This run uses the ASAP7 PDK with modified .lib files. The gates' delay, capacitance and power values were changed, so the results differ from those of the original ASAP7. The other PDK files (.lef, .gds, wire RC) are unchanged.

### src/rtl/midi_pkg.sv
// Shared types and constants for the MIDI channel-voice message parser.
// Covers the parser states, status nibbles and the note event record.
package midi_pkg;

    typedef enum logic [1:0] {
        WAIT_STATUS = 2'd0,
        WAIT_D1     = 2'd1,
        WAIT_D2     = 2'd2
    } parser_state_t;

    localparam logic [3:0] NOTE_OFF   = 4'h8;
    localparam logic [3:0] NOTE_ON    = 4'h9;
    localparam logic [3:0] PROG_CHG   = 4'hC;
    localparam logic [3:0] CHAN_PRESS = 4'hD;

    typedef struct packed {
        logic       note_on;
        logic [3:0] channel;
        logic [6:0] note;
        logic [6:0] velocity;
    } note_event_t;

    // Program change and channel pressure carry a single data byte.
    function automatic logic single_data_msg(input logic [3:0] nibble);
        return (nibble == PROG_CHG) || (nibble == CHAN_PRESS);
    endfunction

    function automatic logic is_realtime(input logic [7:0] b);
        return b >= 8'hF8;
    endfunction

    function automatic logic is_system_common(input logic [7:0] b);
        return (b[7:4] == 4'hF) && (b < 8'hF8);
    endfunction

endpackage

### src/rtl/midi_byte_strobe.sv
// Turns the decoder's valid level into a one-cycle byte strobe and
// keeps a copy of the byte delivered by the most recent strobe.
module midi_byte_strobe (
    input  logic       clk_100mhz,
    input  logic       reset,
    input  logic       byte_valid,
    input  logic [7:0] byte_in,
    output logic       strobe,
    output logic [7:0] byte_data
);

    logic       byte_valid_q;
    logic [7:0] byte_q;

    // byte_valid_q resets high so a level already asserted at reset release
    // is not mistaken for a fresh byte.
    always_ff @(posedge clk_100mhz) begin
        if (reset) begin
            byte_valid_q <= 1'b1;
            byte_q       <= 8'h00;
        end else begin
            byte_valid_q <= byte_valid;
            if (strobe) begin
                byte_q <= byte_in;
            end
        end
    end

    assign strobe    = byte_valid & ~byte_valid_q;
    assign byte_data = strobe ? byte_in : byte_q;

endmodule

### src/rtl/midi_message_parser.sv
// Parses a MIDI byte stream into note-on/note-off events with running status,
// a single-entry output slot with valid/ready handshake and a saturating drop counter.
module midi_message_parser
    import midi_pkg::*;
#(
    parameter logic [15:0] CHANNEL_MASK = 16'hFFFF,
    parameter int          DROP_CNT_W   = 8
) (
    input  logic                  clk_100mhz,
    input  logic                  reset,
    input  logic [7:0]            byte_in,
    input  logic                  byte_valid,
    output logic                  evt_valid,
    input  logic                  evt_ready,
    output logic                  evt_note_on,
    output logic [3:0]            evt_channel,
    output logic [6:0]            evt_note,
    output logic [6:0]            evt_velocity,
    output logic [DROP_CNT_W-1:0] drop_count
);

    logic        strobe;
    logic [7:0]  byte_data;

    parser_state_t         state, state_n;
    logic [7:0]            run_status, run_status_n;
    logic [6:0]            d1, d1_n;
    note_event_t           evt_q, evt_n, new_evt;
    logic                  evt_valid_q, evt_valid_n;
    logic [DROP_CNT_W-1:0] drop_q, drop_n;
    logic                  evt_fire;
    logic                  handshake;
    logic [3:0]            status_nibble;
    logic [6:0]            d2;

    midi_byte_strobe u_byte_strobe (
        .clk_100mhz (clk_100mhz),
        .reset      (reset),
        .byte_valid (byte_valid),
        .byte_in    (byte_in),
        .strobe     (strobe),
        .byte_data  (byte_data)
    );

    always_ff @(posedge clk_100mhz) begin
        if (reset) begin
            state       <= WAIT_STATUS;
            run_status  <= 8'h00;
            d1          <= 7'h00;
            evt_q       <= '0;
            evt_valid_q <= 1'b0;
            drop_q      <= '0;
        end else begin
            state       <= state_n;
            run_status  <= run_status_n;
            d1          <= d1_n;
            evt_q       <= evt_n;
            evt_valid_q <= evt_valid_n;
            drop_q      <= drop_n;
        end
    end

    assign status_nibble = run_status[7:4];
    assign d2            = byte_data[6:0];
    assign handshake     = evt_valid_q & evt_ready;

    always_comb begin
        state_n      = state;
        run_status_n = run_status;
        d1_n         = d1;
        evt_fire     = 1'b0;
        new_evt      = '0;

        if (strobe) begin
            if (is_realtime(byte_data)) begin
                state_n = state;
            end else if (is_system_common(byte_data)) begin
                state_n      = WAIT_STATUS;
                run_status_n = 8'h00;
            end else if (byte_data[7]) begin
                state_n      = WAIT_D1;
                run_status_n = byte_data;
            end else begin
                case (state)
                    WAIT_STATUS: begin
                        state_n = WAIT_STATUS;
                    end
                    WAIT_D1: begin
                        d1_n    = byte_data[6:0];
                        state_n = single_data_msg(status_nibble) ? WAIT_D1 : WAIT_D2;
                    end
                    WAIT_D2: begin
                        state_n          = WAIT_D1;
                        new_evt.channel  = run_status[3:0];
                        new_evt.note     = d1;
                        new_evt.note_on  = (status_nibble == NOTE_ON) && (d2 != 7'd0);
                        new_evt.velocity = new_evt.note_on ? d2 : 7'd0;
                        // Masked channels vanish here so they never reach the drop logic.
                        if ((status_nibble == NOTE_ON) || (status_nibble == NOTE_OFF)) begin
                            evt_fire = CHANNEL_MASK[run_status[3:0]];
                        end
                    end
                    default: begin
                        state_n = WAIT_STATUS;
                    end
                endcase
            end
        end
    end

    // A slot being handed off this cycle counts as free for the new event.
    always_comb begin
        evt_n       = evt_q;
        evt_valid_n = evt_valid_q;
        drop_n      = drop_q;

        if (evt_fire) begin
            if (!evt_valid_q || handshake) begin
                evt_n       = new_evt;
                evt_valid_n = 1'b1;
            end else if (drop_q != {DROP_CNT_W{1'b1}}) begin
                drop_n = drop_q + DROP_CNT_W'(1);
            end
        end else if (handshake) begin
            evt_valid_n = 1'b0;
        end
    end

    assign evt_valid    = evt_valid_q;
    assign evt_note_on  = evt_q.note_on;
    assign evt_channel  = evt_q.channel;
    assign evt_note     = evt_q.note;
    assign evt_velocity = evt_q.velocity;
    assign drop_count   = drop_q;

endmodule
### config.mk
export PLATFORM = asap7
export DESIGN_NAME = midi_message_parser
export DESIGN_NICKNAME = d
export VERILOG_FILES = /design/src/rtl/midi_pkg.sv /design/src/rtl/midi_byte_strobe.sv /design/src/rtl/midi_message_parser.sv
export SDC_FILE = /design/constraint.sdc
export NUM_CORES = 1
export LEC_CHECK = 0
export ABC_CLOCK_PERIOD_IN_PS = 417
export BUFFER_PORTS_ARGS = -buffer_cell BUFx2_ASAP7_75t_R
export CAP_MARGIN = 20
export CELL_PAD_IN_SITES_DETAIL_PLACEMENT = 1
export CELL_PAD_IN_SITES_GLOBAL_PLACEMENT = 1
export CORE_ASPECT_RATIO = 0.8
export CORE_MARGIN = 0.5
export CORE_UTILIZATION = 41
export CORNER = TC
export DETAILED_ROUTE_END_ITERATION = 7
export GPL_TIMING_DRIVEN = 0
export PLACE_DENSITY_LB_ADDON = 0.1
export REMOVE_ABC_BUFFERS = 1
export SLEW_MARGIN = 30
export SYNTH_ARGS = -nofsm -noshare
export SYNTH_HDL_FRONTEND = slang
export SYNTH_SLANG_ARGS = --single-unit
export TC_NLDM_LIB_FILES = /design/modified/asap7sc7p5t_AO_RVT_TT_nldm_211120.lib /design/modified/asap7sc7p5t_INVBUF_RVT_TT_nldm_220122.lib /design/modified/asap7sc7p5t_OA_RVT_TT_nldm_211120.lib /design/modified/asap7sc7p5t_SIMPLE_RVT_TT_nldm_211120.lib /design/modified/asap7sc7p5t_SEQ_RVT_TT_nldm_220123.lib
### constraint.sdc
# times in ps, capacitances in fF
create_clock -name clk_100mhz -period 417 [get_ports clk_100mhz]
set_input_delay 20.85 -clock clk_100mhz [delete_from_list [all_inputs] [get_ports clk_100mhz]]
set_output_delay 20.85 -clock clk_100mhz [all_outputs]
set_load 2 [all_outputs]
### asap7_excerpts/config.mk
# Some lines of asap7/config.mk
# A value set with ?= is a default, which the design's own settings replace.
export DONT_USE_CELLS          = *x1p*_ASAP7* *xp*_ASAP7*
export DONT_USE_CELLS          += SDF* ICG*
export IO_PLACER_H             ?= M4
export IO_PLACER_V             ?= M5
export MIN_ROUTING_LAYER       ?= M2
export MIN_CLK_ROUTING_LAYER   ?= M4
export MAX_ROUTING_LAYER       ?= M7
### asap7_excerpts/tech.lef
# Some lines of asap7/lef/asap7_tech_1x_201209.lef
LAYER M2
  TYPE ROUTING ;
  DIRECTION HORIZONTAL ;
  WIDTH 0.018 ;
  PITCH 0.045 0.036 ;
END M2
LAYER M3
  TYPE ROUTING ;
  DIRECTION VERTICAL ;
  PITCH 0.036 ;
  WIDTH 0.018 ;
END M3
LAYER M4
  TYPE ROUTING ;
  DIRECTION HORIZONTAL ;
  PITCH 0.048 ;
  WIDTH 0.024 ;
END M4
LAYER M5
  TYPE ROUTING ;
  DIRECTION VERTICAL ;
  PITCH 0.048 ;
  WIDTH 0.024 ;
END M5
LAYER M6
  TYPE ROUTING ;
  DIRECTION HORIZONTAL ;
  PITCH 0.064 ;
  WIDTH 0.032 ;
END M6
LAYER M7
  TYPE ROUTING ;
  DIRECTION VERTICAL ;
  PITCH 0.064 ;
  WIDTH 0.032 ;
  TYPE ROUTING ;
  DIRECTION VERTICAL ;
END M7
# Some lines of asap7/lef/asap7sc7p5t_28_R_1x_220121a.lef
SITE asap7sc7p5t
  CLASS CORE ;
  SIZE 0.054 BY 0.270 ;
END asap7sc7p5t
### asap7_excerpts/setRC.tcl
# Some lines of asap7/setRC.tcl
# kohm/um and fF/um, for estimates until the routed wires are extracted.
set_layer_rc -layer M2 -resistance 4.62311E-02 -capacitance 1.84542E-01
set_layer_rc -layer M3 -resistance 3.63251E-02 -capacitance 1.53955E-01
set_layer_rc -layer M4 -resistance 2.03083E-02 -capacitance 1.89434E-01
set_layer_rc -layer M5 -resistance 1.93005E-02 -capacitance 1.71593E-01
set_layer_rc -layer M6 -resistance 1.18619E-02 -capacitance 1.76146E-01
set_layer_rc -layer M7 -resistance 1.25311E-02 -capacitance 1.47030E-01
set_wire_rc -signal -resistance 3.23151E-02 -capacitance 1.73323E-01
set_wire_rc -clock -resistance 5.13971E-02 -capacitance 1.44549E-01
### asap7_excerpts/modified/cells.lib
/* Modified .lib (not the original ASAP7 values) */
/* An excerpt, not the whole library; the values are the modified ones that the flow read. Cells:
   for some kinds of gate, the type with the most instances after synthesis of the first run. Some
   cells of the worst setup path after synthesis of the first run are included. Some of that path's
   arcs have their delay table, with only the index points near the path's slews and loads. The
   other tables are samples, cut to their first index points. All files have the units and
   conditions of the first. Everything else is left out. */
/* /design/modified/asap7sc7p5t_AO_RVT_TT_nldm_211120.lib (modified) */
library (asap7sc7p5t_AO_RVT_TT_nldm_211120) {
  delay_model : table_lookup;
  capacitive_load_unit (1,ff);
  leakage_power_unit : "1pW";
  time_unit : "1ps";
  voltage_unit : "1V";
  input_threshold_pct_fall : 50;
  input_threshold_pct_rise : 50;
  nom_voltage : 0.7;
  output_threshold_pct_fall : 50;
  output_threshold_pct_rise : 50;
  slew_lower_threshold_pct_fall : 10;
  slew_lower_threshold_pct_rise : 10;
  slew_upper_threshold_pct_fall : 90;
  slew_upper_threshold_pct_rise : 90;
  lu_table_template (delay_template_7x7_x1) {
    variable_1 : input_net_transition;
    variable_2 : total_output_net_capacitance;
  }
  cell (AO21x1_ASAP7_75t_R) {
    area : 0.08748;
    leakage_power () {
      value : 83.7198;
    }
    pin (Y) {
      direction : output;
      function : "(A1 * A2) + (B)";
      timing () {
        related_pin : "A1";
        timing_sense : positive_unate;
        timing_type : combinational;
        cell_rise (delay_template_7x7_x1) {
          index_1 ("5, 10, 20");
          index_2 ("0.72, 1.44, 2.88");
          values ( \
            "15.6505, 18.7223, 24.3041", \
            "16.6904, 19.7607, 25.3374", \
            "18.6007, 21.6742, 27.2622" \
          );
        }
      }
    }
    pin (A1) {
      direction : input;
      capacitance : 0.789555;
    }
    pin (A2) {
      direction : input;
      capacitance : 0.809428;
    }
    pin (B) {
      direction : input;
      capacitance : 0.810447;
    }
  }
}
/* /design/modified/asap7sc7p5t_INVBUF_RVT_TT_nldm_220122.lib (modified) */
library (asap7sc7p5t_INVBUF_RVT_TT_nldm_211120) {
  lu_table_template (delay_template_7x7_x1) {
    variable_1 : input_net_transition;
    variable_2 : total_output_net_capacitance;
  }
  cell (BUFx2_ASAP7_75t_R) {
    area : 0.0729;
    leakage_power () {
      value : 83.2199;
    }
    pin (Y) {
      direction : output;
      function : "A";
    }
    pin (A) {
      direction : input;
      capacitance : 0.678534;
    }
  }
  cell (BUFx6f_ASAP7_75t_R) {
    area : 0.1458;
    pin (Y) {
      direction : output;
      function : "A";
      timing () {
        related_pin : "A";
        timing_sense : positive_unate;
        timing_type : combinational;
        cell_fall (delay_template_7x7_x1) {
          index_1 ("40, 80");
          index_2 ("5.76, 11.52");
          values ( \
            "41.7392, 47.2364", \
            "53.7398, 59.4663" \
          );
        }
      }
    }
    pin (A) {
      direction : input;
      capacitance : 1.52764;
    }
  }
  cell (INVx1_ASAP7_75t_R) {
    area : 0.04374;
    leakage_power () {
      value : 20.9751;
    }
    pin (Y) {
      direction : output;
      function : "!A";
    }
    pin (A) {
      direction : input;
      capacitance : 0.867899;
    }
  }
  cell (INVx3_ASAP7_75t_R) {
    area : 0.0729;
    pin (Y) {
      direction : output;
      function : "!A";
      timing () {
        related_pin : "A";
        timing_sense : negative_unate;
        timing_type : combinational;
        cell_fall (delay_template_7x7_x1) {
          index_1 ("20, 40, 80");
          index_2 ("1.44, 2.88");
          values ( \
            "13.7532, 18.02", \
            "17.8786, 23.8162", \
            "23.0871, 31.3647" \
          );
        }
      }
    }
    pin (A) {
      direction : input;
      capacitance : 2.4736;
    }
  }
}
/* /design/modified/asap7sc7p5t_OA_RVT_TT_nldm_211120.lib (modified) */
library (asap7sc7p5t_OA_RVT_TT_nldm_211120) {
  lu_table_template (delay_template_7x7_x1) {
    variable_1 : input_net_transition;
    variable_2 : total_output_net_capacitance;
  }
  power_lut_template (power_template_7x7_x1) {
    variable_1 : input_transition_time;
    variable_2 : total_output_net_capacitance;
  }
  cell (OA211x2_ASAP7_75t_R) {
    area : 0.11664;
    leakage_power () {
      value : 60.2095;
    }
    pin (Y) {
      direction : output;
      function : "(A1 * B * C) + (A2 * B * C)";
      timing () {
        related_pin : "A1";
        timing_sense : positive_unate;
        timing_type : combinational;
        cell_rise (delay_template_7x7_x1) {
          index_1 ("5, 10, 20");
          index_2 ("1.44, 2.88");
          values ( \
            "22.9233, 26.5714", \
            "24.1511, 27.8038", \
            "26.848, 30.4875" \
          );
        }
      }
      internal_power () {
        related_pin : "C";
        when : "(!A1 * A2 * B)";
        rise_power (power_template_7x7_x1) {
          index_1 ("5, 10");
          index_2 ("1.44, 2.88");
          values ( \
            "0.195223, 0.201635", \
            "0.193178, 0.199735" \
          );
        }
      }
    }
    pin (A1) {
      direction : input;
      capacitance : 0.556425;
    }
    pin (A2) {
      direction : input;
      capacitance : 0.589275;
    }
    pin (B) {
      direction : input;
      capacitance : 0.448946;
    }
    pin (C) {
      direction : input;
      capacitance : 0.461078;
    }
  }
}
/* /design/modified/asap7sc7p5t_SIMPLE_RVT_TT_nldm_211120.lib (modified) */
library (asap7sc7p5t_SIMPLE_RVT_TT_nldm_211120) {
  lu_table_template (delay_template_7x7_x1) {
    variable_1 : input_net_transition;
    variable_2 : total_output_net_capacitance;
  }
  power_lut_template (power_template_7x7_x1) {
    variable_1 : input_transition_time;
    variable_2 : total_output_net_capacitance;
  }
  cell (AND2x2_ASAP7_75t_R) {
    area : 0.08748;
    leakage_power () {
      value : 115.335;
    }
    pin (Y) {
      direction : output;
      function : "(A * B)";
      timing () {
        related_pin : "A";
        timing_sense : positive_unate;
        timing_type : combinational;
        cell_rise (delay_template_7x7_x1) {
          index_1 ("5, 10");
          index_2 ("1.44, 2.88, 5.76");
          values ( \
            "24.1346, 28.585, 36.3171", \
            "25.639, 30.076, 37.8379" \
          );
        }
      }
    }
    pin (A) {
      direction : input;
      capacitance : 0.604158;
    }
    pin (B) {
      direction : input;
      capacitance : 0.657902;
    }
  }
  cell (NAND2x1_ASAP7_75t_R) {
    area : 0.08748;
    leakage_power () {
      value : 50.1795;
    }
    pin (Y) {
      direction : output;
      function : "(!A) + (!B)";
      internal_power () {
        related_pin : "B";
        rise_power (power_template_7x7_x1) {
          index_1 ("5, 10");
          index_2 ("0.72, 1.44");
          values ( \
            "0.316049, 0.328621", \
            "0.303615, 0.313465" \
          );
        }
      }
    }
    pin (A) {
      direction : input;
      capacitance : 1.33675;
    }
    pin (B) {
      direction : input;
      capacitance : 1.33695;
    }
  }
  cell (NAND2x2_ASAP7_75t_R) {
    area : 0.1458;
    pin (Y) {
      direction : output;
      function : "(!A) + (!B)";
      timing () {
        related_pin : "A";
        timing_sense : negative_unate;
        timing_type : combinational;
        cell_rise (delay_template_7x7_x1) {
          index_1 ("20, 40");
          index_2 ("1.44, 2.88");
          values ( \
            "24.8773, 29.7171", \
            "33.6927, 40.2006" \
          );
        }
      }
    }
    pin (A) {
      direction : input;
      capacitance : 2.59477;
    }
    pin (B) {
      direction : input;
      capacitance : 2.75335;
    }
  }
  cell (NOR2x1_ASAP7_75t_R) {
    area : 0.08748;
    leakage_power () {
      value : 58.2646;
    }
    pin (Y) {
      direction : output;
      function : "(!A * !B)";
      timing () {
        related_pin : "A";
        timing_sense : negative_unate;
        timing_type : combinational;
        cell_rise (delay_template_7x7_x1) {
          index_1 ("5, 10");
          index_2 ("0.72, 1.44, 2.88");
          values ( \
            "10.5406, 13.727, 20.0043", \
            "12.2483, 15.4599, 21.7698" \
          );
        }
      }
    }
    pin (A) {
      direction : input;
      capacitance : 1.472;
    }
    pin (B) {
      direction : input;
      capacitance : 1.49525;
    }
  }
  cell (OR3x1_ASAP7_75t_R) {
    area : 0.08748;
    leakage_power () {
      value : 63.2234;
    }
    pin (Y) {
      direction : output;
      function : "(A) + (B) + (C)";
    }
    pin (A) {
      direction : input;
      capacitance : 0.597424;
    }
    pin (B) {
      direction : input;
      capacitance : 0.558593;
    }
    pin (C) {
      direction : input;
      capacitance : 0.558881;
    }
  }
  cell (OR4x1_ASAP7_75t_R) {
    area : 0.10206;
    pin (Y) {
      direction : output;
      function : "(A) + (B) + (C) + (D)";
      timing () {
        related_pin : "B";
        timing_sense : positive_unate;
        timing_type : combinational;
        cell_fall (delay_template_7x7_x1) {
          index_1 ("20, 40");
          index_2 ("0.72, 1.44, 2.88");
          values ( \
            "62.6856, 69.479, 80.4917", \
            "70.4354, 77.2059, 88.2862" \
          );
        }
      }
    }
    pin (A) {
      direction : input;
      capacitance : 0.602137;
    }
    pin (B) {
      direction : input;
      capacitance : 0.557374;
    }
    pin (C) {
      direction : input;
      capacitance : 0.553255;
    }
    pin (D) {
      direction : input;
      capacitance : 0.572904;
    }
  }
  cell (OR4x2_ASAP7_75t_R) {
    area : 0.11664;
    pin (Y) {
      direction : output;
      function : "(A) + (B) + (C) + (D)";
      timing () {
        related_pin : "D";
        timing_sense : positive_unate;
        timing_type : combinational;
        cell_fall (delay_template_7x7_x1) {
          index_1 ("20, 40");
          index_2 ("1.44, 2.88");
          values ( \
            "80.7382, 88.5907", \
            "86.3535, 94.2264" \
          );
        }
      }
    }
    pin (A) {
      direction : input;
      capacitance : 0.600195;
    }
    pin (B) {
      direction : input;
      capacitance : 0.557093;
    }
    pin (C) {
      direction : input;
      capacitance : 0.553807;
    }
    pin (D) {
      direction : input;
      capacitance : 0.571395;
    }
  }
  cell (OR5x1_ASAP7_75t_R) {
    area : 0.11664;
    pin (Y) {
      direction : output;
      function : "(A) + (B) + (C) + (D) + (E)";
      timing () {
        related_pin : "D";
        timing_sense : positive_unate;
        timing_type : combinational;
        cell_fall (delay_template_7x7_x1) {
          index_1 ("20, 40");
          index_2 ("1.44, 2.88");
          values ( \
            "87.4622, 99.618", \
            "93.4116, 105.532" \
          );
        }
      }
    }
    pin (A) {
      direction : input;
      capacitance : 0.521828;
    }
    pin (B) {
      direction : input;
      capacitance : 0.474364;
    }
    pin (C) {
      direction : input;
      capacitance : 0.472686;
    }
    pin (D) {
      direction : input;
      capacitance : 0.473322;
    }
    pin (E) {
      direction : input;
      capacitance : 0.511003;
    }
  }
  cell (XNOR2x2_ASAP7_75t_R) {
    area : 0.16038;
    leakage_power () {
      value : 108.807;
    }
    pin (Y) {
      direction : output;
      function : "(A * B) + (!A * !B)";
      timing () {
        related_pin : "A";
        timing_sense : positive_unate;
        timing_type : combinational;
        when : "B";
        cell_rise (delay_template_7x7_x1) {
          index_1 ("5, 10, 20");
          index_2 ("1.44, 2.88, 5.76");
          values ( \
            "22.3441, 26.115, 32.5908", \
            "23.5222, 27.2926, 33.7697", \
            "25.8161, 29.574, 36.027" \
          );
        }
      }
    }
    pin (A) {
      direction : input;
      capacitance : 0.962928;
    }
    pin (B) {
      direction : input;
      capacitance : 0.930945;
    }
  }
}
/* /design/modified/asap7sc7p5t_SEQ_RVT_TT_nldm_220123.lib (modified) */
library (asap7sc7p5t_SEQ_RVT_TT_nldm_220123) {
  lu_table_template (delay_template_7x7) {
    variable_1 : input_net_transition;
    variable_2 : total_output_net_capacitance;
  }
  power_lut_template (passive_power_template_7x1) {
    variable_1 : input_transition_time;
  }
  cell (DFFHQNx1_ASAP7_75t_R) {
    area : 0.2916;
    leakage_power () {
      value : 167.708;
    }
    pin (QN) {
      direction : output;
      function : "IQN";
      timing () {
        related_pin : "CLK";
        timing_sense : non_unate;
        timing_type : rising_edge;
        cell_rise (delay_template_7x7) {
          index_1 ("5, 10");
          index_2 ("2.88, 5.76, 11.52, 23.04");
          values ( \
            "62.6796, 76.6526, 101.469, 149.403", \
            "64.4992, 78.4703, 103.287, 151.217" \
          );
        }
      }
    }
    pin (CLK) {
      direction : input;
      capacitance : 0.550694;
      internal_power () {
        when : "(!D * !QN)";
        fall_power (passive_power_template_7x1) {
          index_1 ("5, 10");
          values ( \
            "0.671389, 0.667374" \
          );
        }
      }
    }
    pin (D) {
      direction : input;
      capacitance : 0.648234;
    }
    ff (IQN,IQNN) {
      clocked_on : "CLK";
      next_state : "!D";
    }
  }
}
Results with the modified .lib:
The excerpt's cells in the synthesized netlist of the first run
{"cell": "DFFHQNx1", "n": 54, "total_area_um2": 15.746}
{"cell": "INVx1", "n": 42, "total_area_um2": 1.837}
{"cell": "NAND2x1", "n": 27, "total_area_um2": 2.362}
{"cell": "OA211x2", "n": 19, "total_area_um2": 2.216}
{"cell": "OR3x1", "n": 18, "total_area_um2": 1.575}
{"cell": "AND2x2", "n": 16, "total_area_um2": 1.400}
{"cell": "BUFx2", "n": 11, "total_area_um2": 0.802}
{"cell": "OR4x1", "n": 9, "total_area_um2": 0.919}
{"cell": "NOR2x1", "n": 8, "total_area_um2": 0.700}
{"cell": "AO21x1", "n": 7, "total_area_um2": 0.612}
{"cell": "OR5x1", "n": 4, "total_area_um2": 0.467}
{"cell": "NAND2x2", "n": 3, "total_area_um2": 0.437}
{"cell": "OR4x2", "n": 2, "total_area_um2": 0.233}
{"cell": "XNOR2x2", "n": 1, "total_area_um2": 0.160}
{"cell": "BUFx6f", "n": 1, "total_area_um2": 0.146}
{"cell": "INVx3", "n": 1, "total_area_um2": 0.073}
{"cell": "types not in the excerpt (16)", "n": 59, "total_area_um2": 6.240}
{"cell": "all cells", "n": 282, "total_area_um2": 35.925}

Cell delays on the worst setup path before layout of the first run
No wires, ideal clock.
{"block": "synth_path_start", "kind": "register to register", "launch_clk_at_ps": 0.0}
{"cell": "DFFHQNx1", "pins": "CLK to QN", "edge_in_out": "rise to rise", "in_slew_ps": 0.0, "output_load_fF": 5.78, "cell_delay_ps": 74.9}
{"cell": "INVx3", "pins": "A to Y", "edge_in_out": "rise to fall", "in_slew_ps": 64.0, "output_load_fF": 2.34, "cell_delay_ps": 25.6}
{"cell": "OR4x1", "pins": "B to Y", "edge_in_out": "fall to fall", "in_slew_ps": 29.5, "output_load_fF": 1.03, "cell_delay_ps": 69.3}
{"cell": "OR5x1", "pins": "D to Y", "edge_in_out": "fall to fall", "in_slew_ps": 27.4, "output_load_fF": 2.67, "cell_delay_ps": 100.1}
{"cell": "BUFx6f", "pins": "A to Y", "edge_in_out": "fall to fall", "in_slew_ps": 50.5, "output_load_fF": 7.57, "cell_delay_ps": 46.6}
{"cell": "OR4x2", "pins": "D to Y", "edge_in_out": "fall to fall", "in_slew_ps": 20.8, "output_load_fF": 2.49, "cell_delay_ps": 86.7}
{"cell": "NAND2x2", "pins": "A to Y", "edge_in_out": "fall to rise", "in_slew_ps": 36.0, "output_load_fF": 0.65, "cell_delay_ps": 28.5}
{"block": "synth_capture", "arrival_ps": 431.7, "required_time_ps": 396.7, "setup_slack_ps": -35.0}

Results with the modified .lib:
==> summary.md, run 1 <==
| Metric | Value |
|---|---|
| Non-filler cells, final | `410` |
| Data arrival, critical path | `523 ps` |
| Seq/Total Area, Yosys | `43.8%` |
| Drt pass-1 iters | `4` |
| Final period util | `107%` |
| R2R Setup Slk | `-29 ps` |
| Worst Hold Launch | `evt_ready` |
| Fin. Hold Viols | `0` |
| Top cell type by total area after synthesis | `DFFHQNx1` |
| Max-Cap Viols | `0` |
| Final core occ | `51.2%` |
| Mean Syn Cell Area | `0.127 um^2` |
| Violated checks | `negative setup slack` |
| Number of global-route vias before repair | `2,459` |
| Post-route ant nets | `0` |
| Setup crit end kind | `register` |
| Ys async rst share | `0%` |
| Synth Flop Type | `DFFHQNx1` |
| Yosys reg bits | `54` |
| ANT cells | `0` |
| HP Class | `in -> reg` |
| Power per cell area | `6830 mW/mm^2` |
| Proportion of layout cells with a drive suffix above 1 | `44.0%` |
| Via count | `2,675` |
| Crit path kind | `reg -> reg` |
| CP Launch Type | `register` |
| Clock Path Buffers | `2` |
| Max Slew Vio Count | `0` |
| Worst r2r dst | `evt_velocity[4]$_SDFFE_PP0P_` |
| Yosys cell types | `32` |
| DRT Wirelength | `742 um` |
| DRC | `0` |
| R2r worst-path depth | `5` |
| Initial Util | `42.6%` |
| Dominant cells by area after synthesis | `DFFHQNx1 44%, NAND2x1 6.6%, OA211x2 6.2%, INVx1 5.1%, OR3x1 4.4%` |
| CP startpoint | `state[0]$_SDFFE_PP0P_` |
| Vias per cell | `6.52` |
| Gate Count Post-Synth | `282` |
| Sink Count | `54` |
| CTS tree | `built` |
| # IOs | `40` |
| WP data required | `494 ps` |
| RSZ-0062 raised after global routing | `true` |
| Count of final setup violators | `15` |
| Overflow after GRT | `0` |
| Die W | `11.5 um` |
| Routability cong. | `0.521` |
| Top-area cell type share of the netlist area | `43.8%` |
| Net count, final | `361` |
| Max IR drop VDD | `2.29 mV` |
| Worst Tran Pin Value | `161 ps` |
| First-pass GRT wire length | `1190 um` |
| Hold Path End | `evt_valid$_SDFFE_PP0P_` |
| Die height | `9.37 um` |
| Die footprint | `107 um^2` |
| Hold Crit Depth | `5` |
| Largest net degree at the start of global routing | `25` |
| Layout fillers | `603` |
| GRT Util Overall | `8.52%` |
| Maximum clock rate | `2240 MHz` |
| Post-DP Area | `39.7 um^2` |
| H-Tree Level Count | `2` |
| Worst-path fanout max | `8` |
| Core Rows | `30` |
| Mapped cell area | `35.9 um^2` |
| Reg2Reg Launch Point | `state[0]$_SDFFE_PP0P_` |
| WL per Instance | `1.81 um` |
| Post-route minimum period | `446 ps` |
| Ys Warns | `1` |
| Detailed placer's ending HPWL | `501 um` |
| Worst skew pair latency | `93 ps` |
| Design area | `43.2 um^2` |
| Clock root cell | `BUFx2` |
| Status | `complete, but fails checks` |
| Core area | `84.4 um^2` |
| Clock Skews | `12.5 ps` |
| Placed Cells | `370` |
| Clk pin slew, worst setup/hold paths | `80 ps` |
| Setup TNS | `-156 ps` |
| Cell leakage power | `0.0272 uW` |
| Initial DRC count | `86` |
| CTS buffer count | `5` |
| PortBufs | `39` |
| Area Growth Syn to Fin | `20.2%` |
| Slew margin rel. | `49.8%` |
| Final WS setup | `-28.5 ps` |
worst max-delay path by stage:
| stage | cells past startpoint | end |
|---|---|---|
| 2_1_floorplan | 4 | evt_velocity[2]$_SDFFE_PP0P_ |
| 3_3_place_gp | 4 | state[1]$_SDFFE_PP0P_ |
| 3_5_place_dp | 4 | evt_velocity[4]$_SDFFE_PP0P_ |
| 4_1_cts | 5 | evt_velocity[2]$_SDFFE_PP0P_ |
| 5_1_grt | 5 | evt_velocity[4]$_SDFFE_PP0P_ |
| 6_report | 5 | evt_velocity[4]$_SDFFE_PP0P_ |
layer usage:
layer	wire length (um)	global-route usage, %	up-vias
M1	-	-	1091
M2	363	23.1	1436
M3	311	14.5	127
M4	51	2.29	21
M5	15	1.85	0
M6	0	0	0
M7	0	0	-
synthesized netlist by cell type (7+ instances only):
master    count
BUFx2        11
OA211x2      19
NAND2x1      27
AND3x1        8
OR4x1         9
AO21x1        7
NOR2x1        8
OR3x1        18
INVx1        42
OAI21x1       7
DFFHQNx1     54
OA21x2        8
AND2x2       16
cells by family after synthesis:
group | Yosys count | share of synthesized area, %
simple gates | 111 | 29.3
buf+inv | 62 | 9.66
xor+xnor | 1 | 0.446
compound gates | 54 | 16.7
flops | 54 | 43.8
layout make-up:
class	count	area (um^2)	share of cell area, %
Clock inverter	2	0.146	0.338
Sequential cell	54	15.8	36.6
Timing Repair Buffer	76	6.11	14.1
Clock buffer	6	0.437	1.01
Tap cell	60	1.75	4.05
Inverter	45	2.07	4.79
Multi-Input combinational cell	167	16.9	39.1
flip-flops by register name, summed over array words and instances, names as in the netlist:
register / flops
evt_channel: 4
evt_note: 7
evt_note_on: 1
u_byte_strobe.byte_q: 8
evt_velocity: 7
run_status: 8
u_byte_strobe.byte_valid_q: 1
state: 2
drop_count: 8
d1: 7
evt_valid: 1
critical path, stage by stage, from the launching register on:
cell	delay, ps
DFFHQNx2	85
INVx3	22
OR4x1	66
OR5x2	127
OR4x2	102
NAND2x2	25
what timing repair did:
action / in CTS / in global routing
hold endpoints to repair: 30 / 0
resized for setup: 8 / 1
pin swaps: 16 / 8
hold buffers: 14 / 0
cloned: 1 / 0
endpoints found under the setup margin: 34 / 23
setup buffers: 15 / 3
metrics by stage:
stage | hold slack, ps | power, uW | setup WS (ps)
2_1_floorplan | 14.9 | 203 | -66.9
3_3_place_gp | 62.3 | 211 | -129
3_5_place_dp | 63.0 | 212 | -117
4_1_cts | 1.91 | 297 | -25.7
5_1_grt | 2.11 | 302 | -36.9
6_report | 4.21 | 295 | -28.5
power by group:
| part | internal (uW) | leakage (uW) | switching, uW |
|---|---|---|---|
| clock | 29.1 | 0.000313 | 56.2 |
| combinational | 13.8 | 0.0181 | 13.7 |
| sequential | 181 | 0.00876 | 1.53 |
| total | 224 | 0.0272 | 71.4 |
cells in the final DEF, fill, tap and decap left out, types with 4 or more instances in the layout:
| cell | instances |
|---|---|
| OA21x2 | 8 |
| AND4x1 | 4 |
| NOR2x1 | 8 |
| OR3x1 | 18 |
| OA211x2 | 19 |
| OR2x2 | 5 |
| BUFx3 | 19 |
| BUFx2 | 59 |
| OAI21x1 | 7 |
| AO32x1 | 6 |
| AND2x2 | 16 |
| INVx2 | 4 |
| NAND2x1 | 27 |
| AND3x1 | 8 |
| INVx1 | 40 |
| OR4x1 | 8 |
| DFFHQNx1 | 51 |
| AOI21x1 | 6 |
| AO21x1 | 7 |
Note: power is estimated with default switching activity, not from simulation.
==> inputs of run 2 (changes only) <==
ABC_AREA = 1   (was unset)
CAP_MARGIN = unset   (was 20)
Results with the modified .lib:
==> run 2 against run 1 <==
  * The run now ends clean
  * Synthesized cell count is 2.5% higher
  * Via count fell by 8.6%
  * Die area rose by 2.7%
  * Count of clock-buffer cells in the layout stayed put
  * Sequential power is essentially flat
  * Clock power rose by 2%
  * Global-route usage shrank 0.94 points
  * Non-clock buffer count is 1 lower
  * Critical path type unchanged
  * Largest power group unchanged
  * Highest routed layer unchanged
==> summary.md, run 2 <==
| Metric | Value |
|---|---|
| Status | `finished clean` |
| Slew margin rel. | `37.1%` |
| Worst skew pair latency | `90 ps` |
| Yosys cell types | `22` |
| R2r worst-path depth | `9` |
| Die height | `9.50 um` |
| Max-Cap Viols | `0` |
| Yosys reg bits | `54` |
| Sequential Area | `15.8 um^2` |
| Dominant cells by area after synthesis | `DFFHQNx1 43%, AO21x1 8.3%, AOI21x1 7.3%, NOR2x1 7.1%, INVx1 6.1%` |
| M4 Routed Length | `29 um` |
| Setup crit end kind | `register` |
| Sink Count | `54` |
| Fin. Hold Viols | `0` |
| Power per cell area | `7180 mW/mm^2` |
| Crit path kind | `reg -> reg` |
| Initial DRC count | `71` |
| Clk pin slew, worst setup/hold paths | `69 ps` |
| Ys async rst share | `0%` |
| Top-count cell post-synth | `DFFHQNx1` |
| DRC | `0` |
| Max Slew Vio Count | `0` |
| Proportion of layout cells with a drive suffix above 1 | `36.6%` |
| Core Rows | `31` |
| Clock root cell | `BUFx2` |
| Post-DP Area | `40.5 um^2` |
| Multi-input logic area | `17.4 um^2` |
| WL per Instance | `1.53 um` |
| Overflow after GRT | `0` |
| Most common cell after layout, fill and taps aside | `BUFx2` |
| Clock Skews | `9.65 ps` |
| GRT Util Overall | `7.58%` |
| Top-area cell type share of the netlist area | `42.6%` |
| First-pass GRT wire length | `1070 um` |
| Synth Flop Type | `DFFHQNx1` |
| Data arrival, critical path | `485 ps` |
| M2 Routed Length | `284 um` |
| Max IR drop VDD | `3.16 mV` |
| Cell leakage power | `0.0255 uW` |
| Ys Warns | `1` |
| Die footprint | `110 um^2` |
| Drt pass-1 iters | `2` |
| Clock Path Buffers | `2` |
| Final WS setup | `14.1 ps` |
| PortBufs | `39` |
| Detailed placer's ending HPWL | `457 um` |
| DRT Wirelength | `640 um` |
| Layout fillers | `620` |
| Seq/Total Area, Yosys | `42.6%` |
| Worst-path fanout max | `8` |
| WP data required | `499 ps` |
| Dpl ws | `-145 ps` |
| # IOs | `40` |
| Initial Util | `42.0%` |
| CP Launch Type | `register` |
| Die W | `11.6 um` |
| Area Growth Syn to Fin | `18.7%` |
| Gate Count Post-Synth | `289` |
| CTS buffer count | `5` |
| Net count, final | `368` |
| Worst Tran Pin Value | `201 ps` |
| Largest net degree at the start of global routing | `35` |
| Number of global-route vias before repair | `2,450` |
| Post-route ant nets | `0` |
| Power, Total | `315 uW` |
| Post-route minimum period | `403 ps` |
| Count of final setup violators | `0` |
| Fin Hold WS | `1.19 ps` |
| H-Tree Level Count | `2` |
| Maximum clock rate | `2480 MHz` |
| Vias per cell | `5.86` |
| Wire length on M3 | `307 um` |
| ANT cells | `0` |
| Most frequent cells in the layout | `66 x BUFx2, 53 x DFFHQNx1, 50 x INVx1, 35 x AO21x1, 30 x NOR2x1` |
| Final period util | `96.6%` |
| Mean Syn Cell Area | `0.128 um^2` |
| Hold Crit Depth | `2` |
| HP Class | `in -> reg` |
| Core area | `88.1 um^2` |
| Final core occ | `49.8%` |
| Synth top cells by count | `54 x DFFHQNx1, 52 x INVx1, 35 x AO21x1, 30 x NOR2x1, 23 x AOI21x1` |
| Via count | `2,445` |
| Routability cong. | `0.502` |
| Design area | `43.9 um^2` |
| CTS tree | `built` |
| Top cell type by total area after synthesis | `DFFHQNx1` |
| Mapped cell area | `37.0 um^2` |
[run 2: cell families (layout without fill, tap and decap cells)]
group                  count (synthesis)  in the layout  synth area share [%]
XOR/XNOR                               1              1                 0.434
buffers and inverters                 70            136                  10.4
flip-flops                            54             54                  42.6
AND/OR/NAND/NOR                       58             58                  14.3
AO/OA/AOI/OAI                        106            106                  32.3
[run 2: area by class of cell]
cell class	count	area share, %
Timing Repair Buffer	75	13.3
Clock buffer	6	1.23
Multi-Input combinational cell	165	39.6
Inverter	55	5.84
Sequential cell	54	35.9
Tap cell	62	4.12
[run 2: final timing paths]
path	slack, ps	endpoint	from
max reg2reg	14	run_status[7]$_SDFFE_PP0P_	u_byte_strobe.byte_valid_q$_SDFF_PP1_
min reg2reg	55	d1[5]$_SDFFE_PP0P_	d1[5]$_SDFFE_PP0P_
min	1	state[0]$_SDFFE_PP0P_	reset
max	14	run_status[7]$_SDFFE_PP0P_	u_byte_strobe.byte_valid_q$_SDFF_PP1_
[run 2: timing repair]
item                       4_1_cts  5_1_grt
hold buffers                    23        0
resized for setup                3        0
setup buffers                    6        6
setup endpoints to repair       41        4
hold endpoints to repair        17        0
pin swaps                        2        1
[run 2: metal layers]
| layer | GRT usage, % | part of all wire, % | vias up |
|---|---|---|---|
| M7 | 0 | 0 | - |
| M5 | 1.94 | 3.0 | 0 |
| M2 | 17.4 | 44 | 1297 |
| M3 | 15.0 | 48 | 64 |
| M6 | 0 | 0 | 0 |
| M4 | 2.50 | 4.5 | 29 |
| M1 | - | - | 1055 |
[run 2: power by group]
part | leakage (uW) | internal [uW] | switching (uW)
sequential | 0.00870 | 182 | 2.28
combinational | 0.0165 | 22.2 | 21.4
clock | 0.000354 | 36.6 | 50.6
[run 2: worst max-delay path, stage by stage (launching register included)]
cell      delay [ps]
DFFHQNx2          86
NAND2x2           33
BUFx3             50
OAI21x1           25
NAND2x2           38
OAI21x1           20
AOI21x1           48
INVx6             36
BUFx3             41
AOI21x1           12
[run 2: metrics by stage]
step,TNS [ps],cells
floorplan,-1088,274
global placement,-5087,375
detailed placement,-2688,376
CTS,0,411
global route,-0.179,417
finish,0,417
==> inputs of run 3 (changes only) <==
ABC_CLOCK_PERIOD_IN_PS = 390   (was 417)
CORE_UTILIZATION = 45   (was 41)
clock period = 390 ps   (was 417 ps; I/O delays follow)
Results with the modified .lib:
==> run 3 against run 2 <==
  * Total power grew 17%
  * Final cell count up 1.7%
  * Die area shrank 8.1%
  * Critical path depth unchanged
  * Largest power group unchanged
==> summary.md, run 3 (synthesized netlist as in run 2, its figures left out) <==
| Metric | Value |
|---|---|
| Status | `finished clean` |
| CP Launch Type | `register` |
| Initial Util | `47.0%` |
| Via count | `2,569` |
| CP peak stage delay | `89 ps` |
| Post-route minimum period | `386 ps` |
| Final WS setup | `3.89 ps` |
| Data arrival, critical path | `463 ps` |
| Combinational share of power | `13.2%` |
| Crit path kind | `reg -> reg` |
| Initial DRC count | `25` |
| Non-filler cells, final | `424` |
| Area Growth Syn to Fin | `21.9%` |
| Switching Fraction | `23.7%` |
| Fin Hold WS | `15.0 ps` |
| Count of final setup violators | `0` |
| Register share of total power | `53.6%` |
| Fin. Hold Viols | `0` |
| Power per cell area | `8160 mW/mm^2` |
| Max IR drop VDD | `3.40 mV` |
| Most frequent cells in the layout | `70 x BUFx2, 51 x DFFHQNx1, 48 x INVx1, 35 x AO21x1, 30 x NOR2x1` |
| Setup TNS | `0 ps` |
| Sink Count | `54` |
| Net Sw Power | `87.2 uW` |
| Most common cell after layout, fill and taps aside | `BUFx2` |
| GRT Util Overall | `8.51%` |
| Clock Path Buffers | `2` |
| CTS buffer count | `5` |
| CP max stage cell | `DFFHQNx2` |
| HP Class | `in -> reg` |
| Dpl ws | `-175 ps` |
| Worst skew pair latency | `95 ps` |
| Worst Tran Pin Value | `194 ps` |
| Die footprint | `101 um^2` |
| Wire length on M3 | `325 um` |
| Post-route ant nets | `0` |
| Proportion of layout cells with a drive suffix above 1 | `39.9%` |
| ANT cells | `0` |
| Clk pin slew, worst setup/hold paths | `81 ps` |
| Slew margin rel. | `39.3%` |
| R2R Setup Slk | `4 ps` |
| Final period util | `99.0%` |
| Overflow after GRT | `0` |
| # IOs | `40` |
| Placed Cells | `372` |
| DRC | `0` |
| Core area | `78.6 um^2` |
| Detailed placer's ending HPWL | `450 um` |
| Drt pass-1 iters | `2` |
| Clock Skews | `11.9 ps` |
| First-pass GRT wire length | `1070 um` |
| DRT Wirelength | `676 um` |
| PortBufs | `39` |
| Maximum clock rate | `2590 MHz` |
| Cell leakage power | `0.0272 uW` |
| Largest net degree at the start of global routing | `35` |
| M4 Routed Length | `34 um` |
| Die W | `11.1 um` |
| RSZ-0062 raised after global routing | `true` |
| Net count, final | `377` |
| CP cell instances | `NAND2x2, BUFx6f, OAI21x1, NAND2x2, OAI21x1, AOI21x1, INVx6, AO21x1, NOR2x1` |
| Number of global-route vias before repair | `2,422` |
| M2 Routed Length | `298 um` |
| Clock root cell | `BUFx2` |
| Max Slew Vio Count | `0` |
| Layout fillers | `605` |
| Core Rows | `29` |
| Setup crit end kind | `register` |
| Vias per cell | `6.06` |
| WL per Instance | `1.59 um` |
| Worst-path fanout max | `8` |
| CTS tree | `built` |
| Clock Power Share | `33.1%` |
| WP data required | `467 ps` |
| Die height | `9.11 um` |
| Routability cong. | `0.528` |
| Pint | `281 uW` |
| H-Tree Level Count | `2` |
| Max-Cap Viols | `0` |
==> run 3: metal layers <==
metal / up-vias / GRT usage (%) / share of wire (%)
M4: 31 / 2.63 / 5.0
M5: 0 / 2.17 / 2.7
M6: 0 / 0 / 0
M1: 1075 / - / -
M7: - / 0 / 0
M2: 1391 / 19.7 / 44
M3: 72 / 16.8 / 48
==> run 3: layout make-up <==
| cell class | count | area [um^2] | area share, % |
|---|---|---|---|
| Clock buffer | 7 | 0.758 | 1.68 |
| Clock inverter | 1 | 0.0729 | 0.162 |
| Inverter | 55 | 2.61 | 5.79 |
| Multi-Input combinational cell | 165 | 17.4 | 38.6 |
| Sequential cell | 54 | 15.8 | 35.0 |
| Tap cell | 58 | 1.69 | 3.75 |
| Timing Repair Buffer | 84 | 6.77 | 15.0 |
==> run 3: power by group through the flow <==
stage          Clock, uW  Combinational [uW]  Sequential (uW)
6_report             122                48.7              197
5_1_grt              128                50.6              198
4_1_cts              123                46.2              197
3_5_place_dp           0                37.2              206
3_3_place_gp           0                37.1              206
2_1_floorplan          0                27.0              205
==> run 3: per-stage QoR <==
stage / cell area [um^2] / util (%) / total power, uW
finish: 45.1 / 57.3 / 368
global route: 45.1 / 57.3 / 376
CTS: 44.2 / 56.2 / 367
detailed placement: 40.4 / 51.3 / 243
global placement: 40.2 / 51.1 / 243
floorplan: 35.6 / - / 232
==> run 3: worst paths after layout <==
path,cells after the start,start,to
max,9,u_byte_strobe.byte_valid_q$_SDFF_PP1_,run_status[0]$_SDFFE_PP0P_
min reg2reg,1,d1[4]$_SDFFE_PP0P_,d1[4]$_SDFFE_PP0P_
max reg2reg,9,u_byte_strobe.byte_valid_q$_SDFF_PP1_,run_status[0]$_SDFFE_PP0P_
min,5,byte_in[5],evt_velocity[5]$_SDFFE_PP0P_
==> run 3: critical path, delay by kind of cell (launching register included) <==
family	cells	cell delay (ps)
AOI/OAI and AO/OA	4	113
DFF	1	89
and+or+nand+nor	3	85
buffers and inverters	2	79
==> run 3: what timing repair did <==
item                                   4_1_cts  5_1_grt
resized for setup                            7        6
endpoints found under the hold margin       21        1
hold buffers                                25        1
setup buffers                               11        7
setup endpoints to repair                   43       18
pin swaps                                    4        0
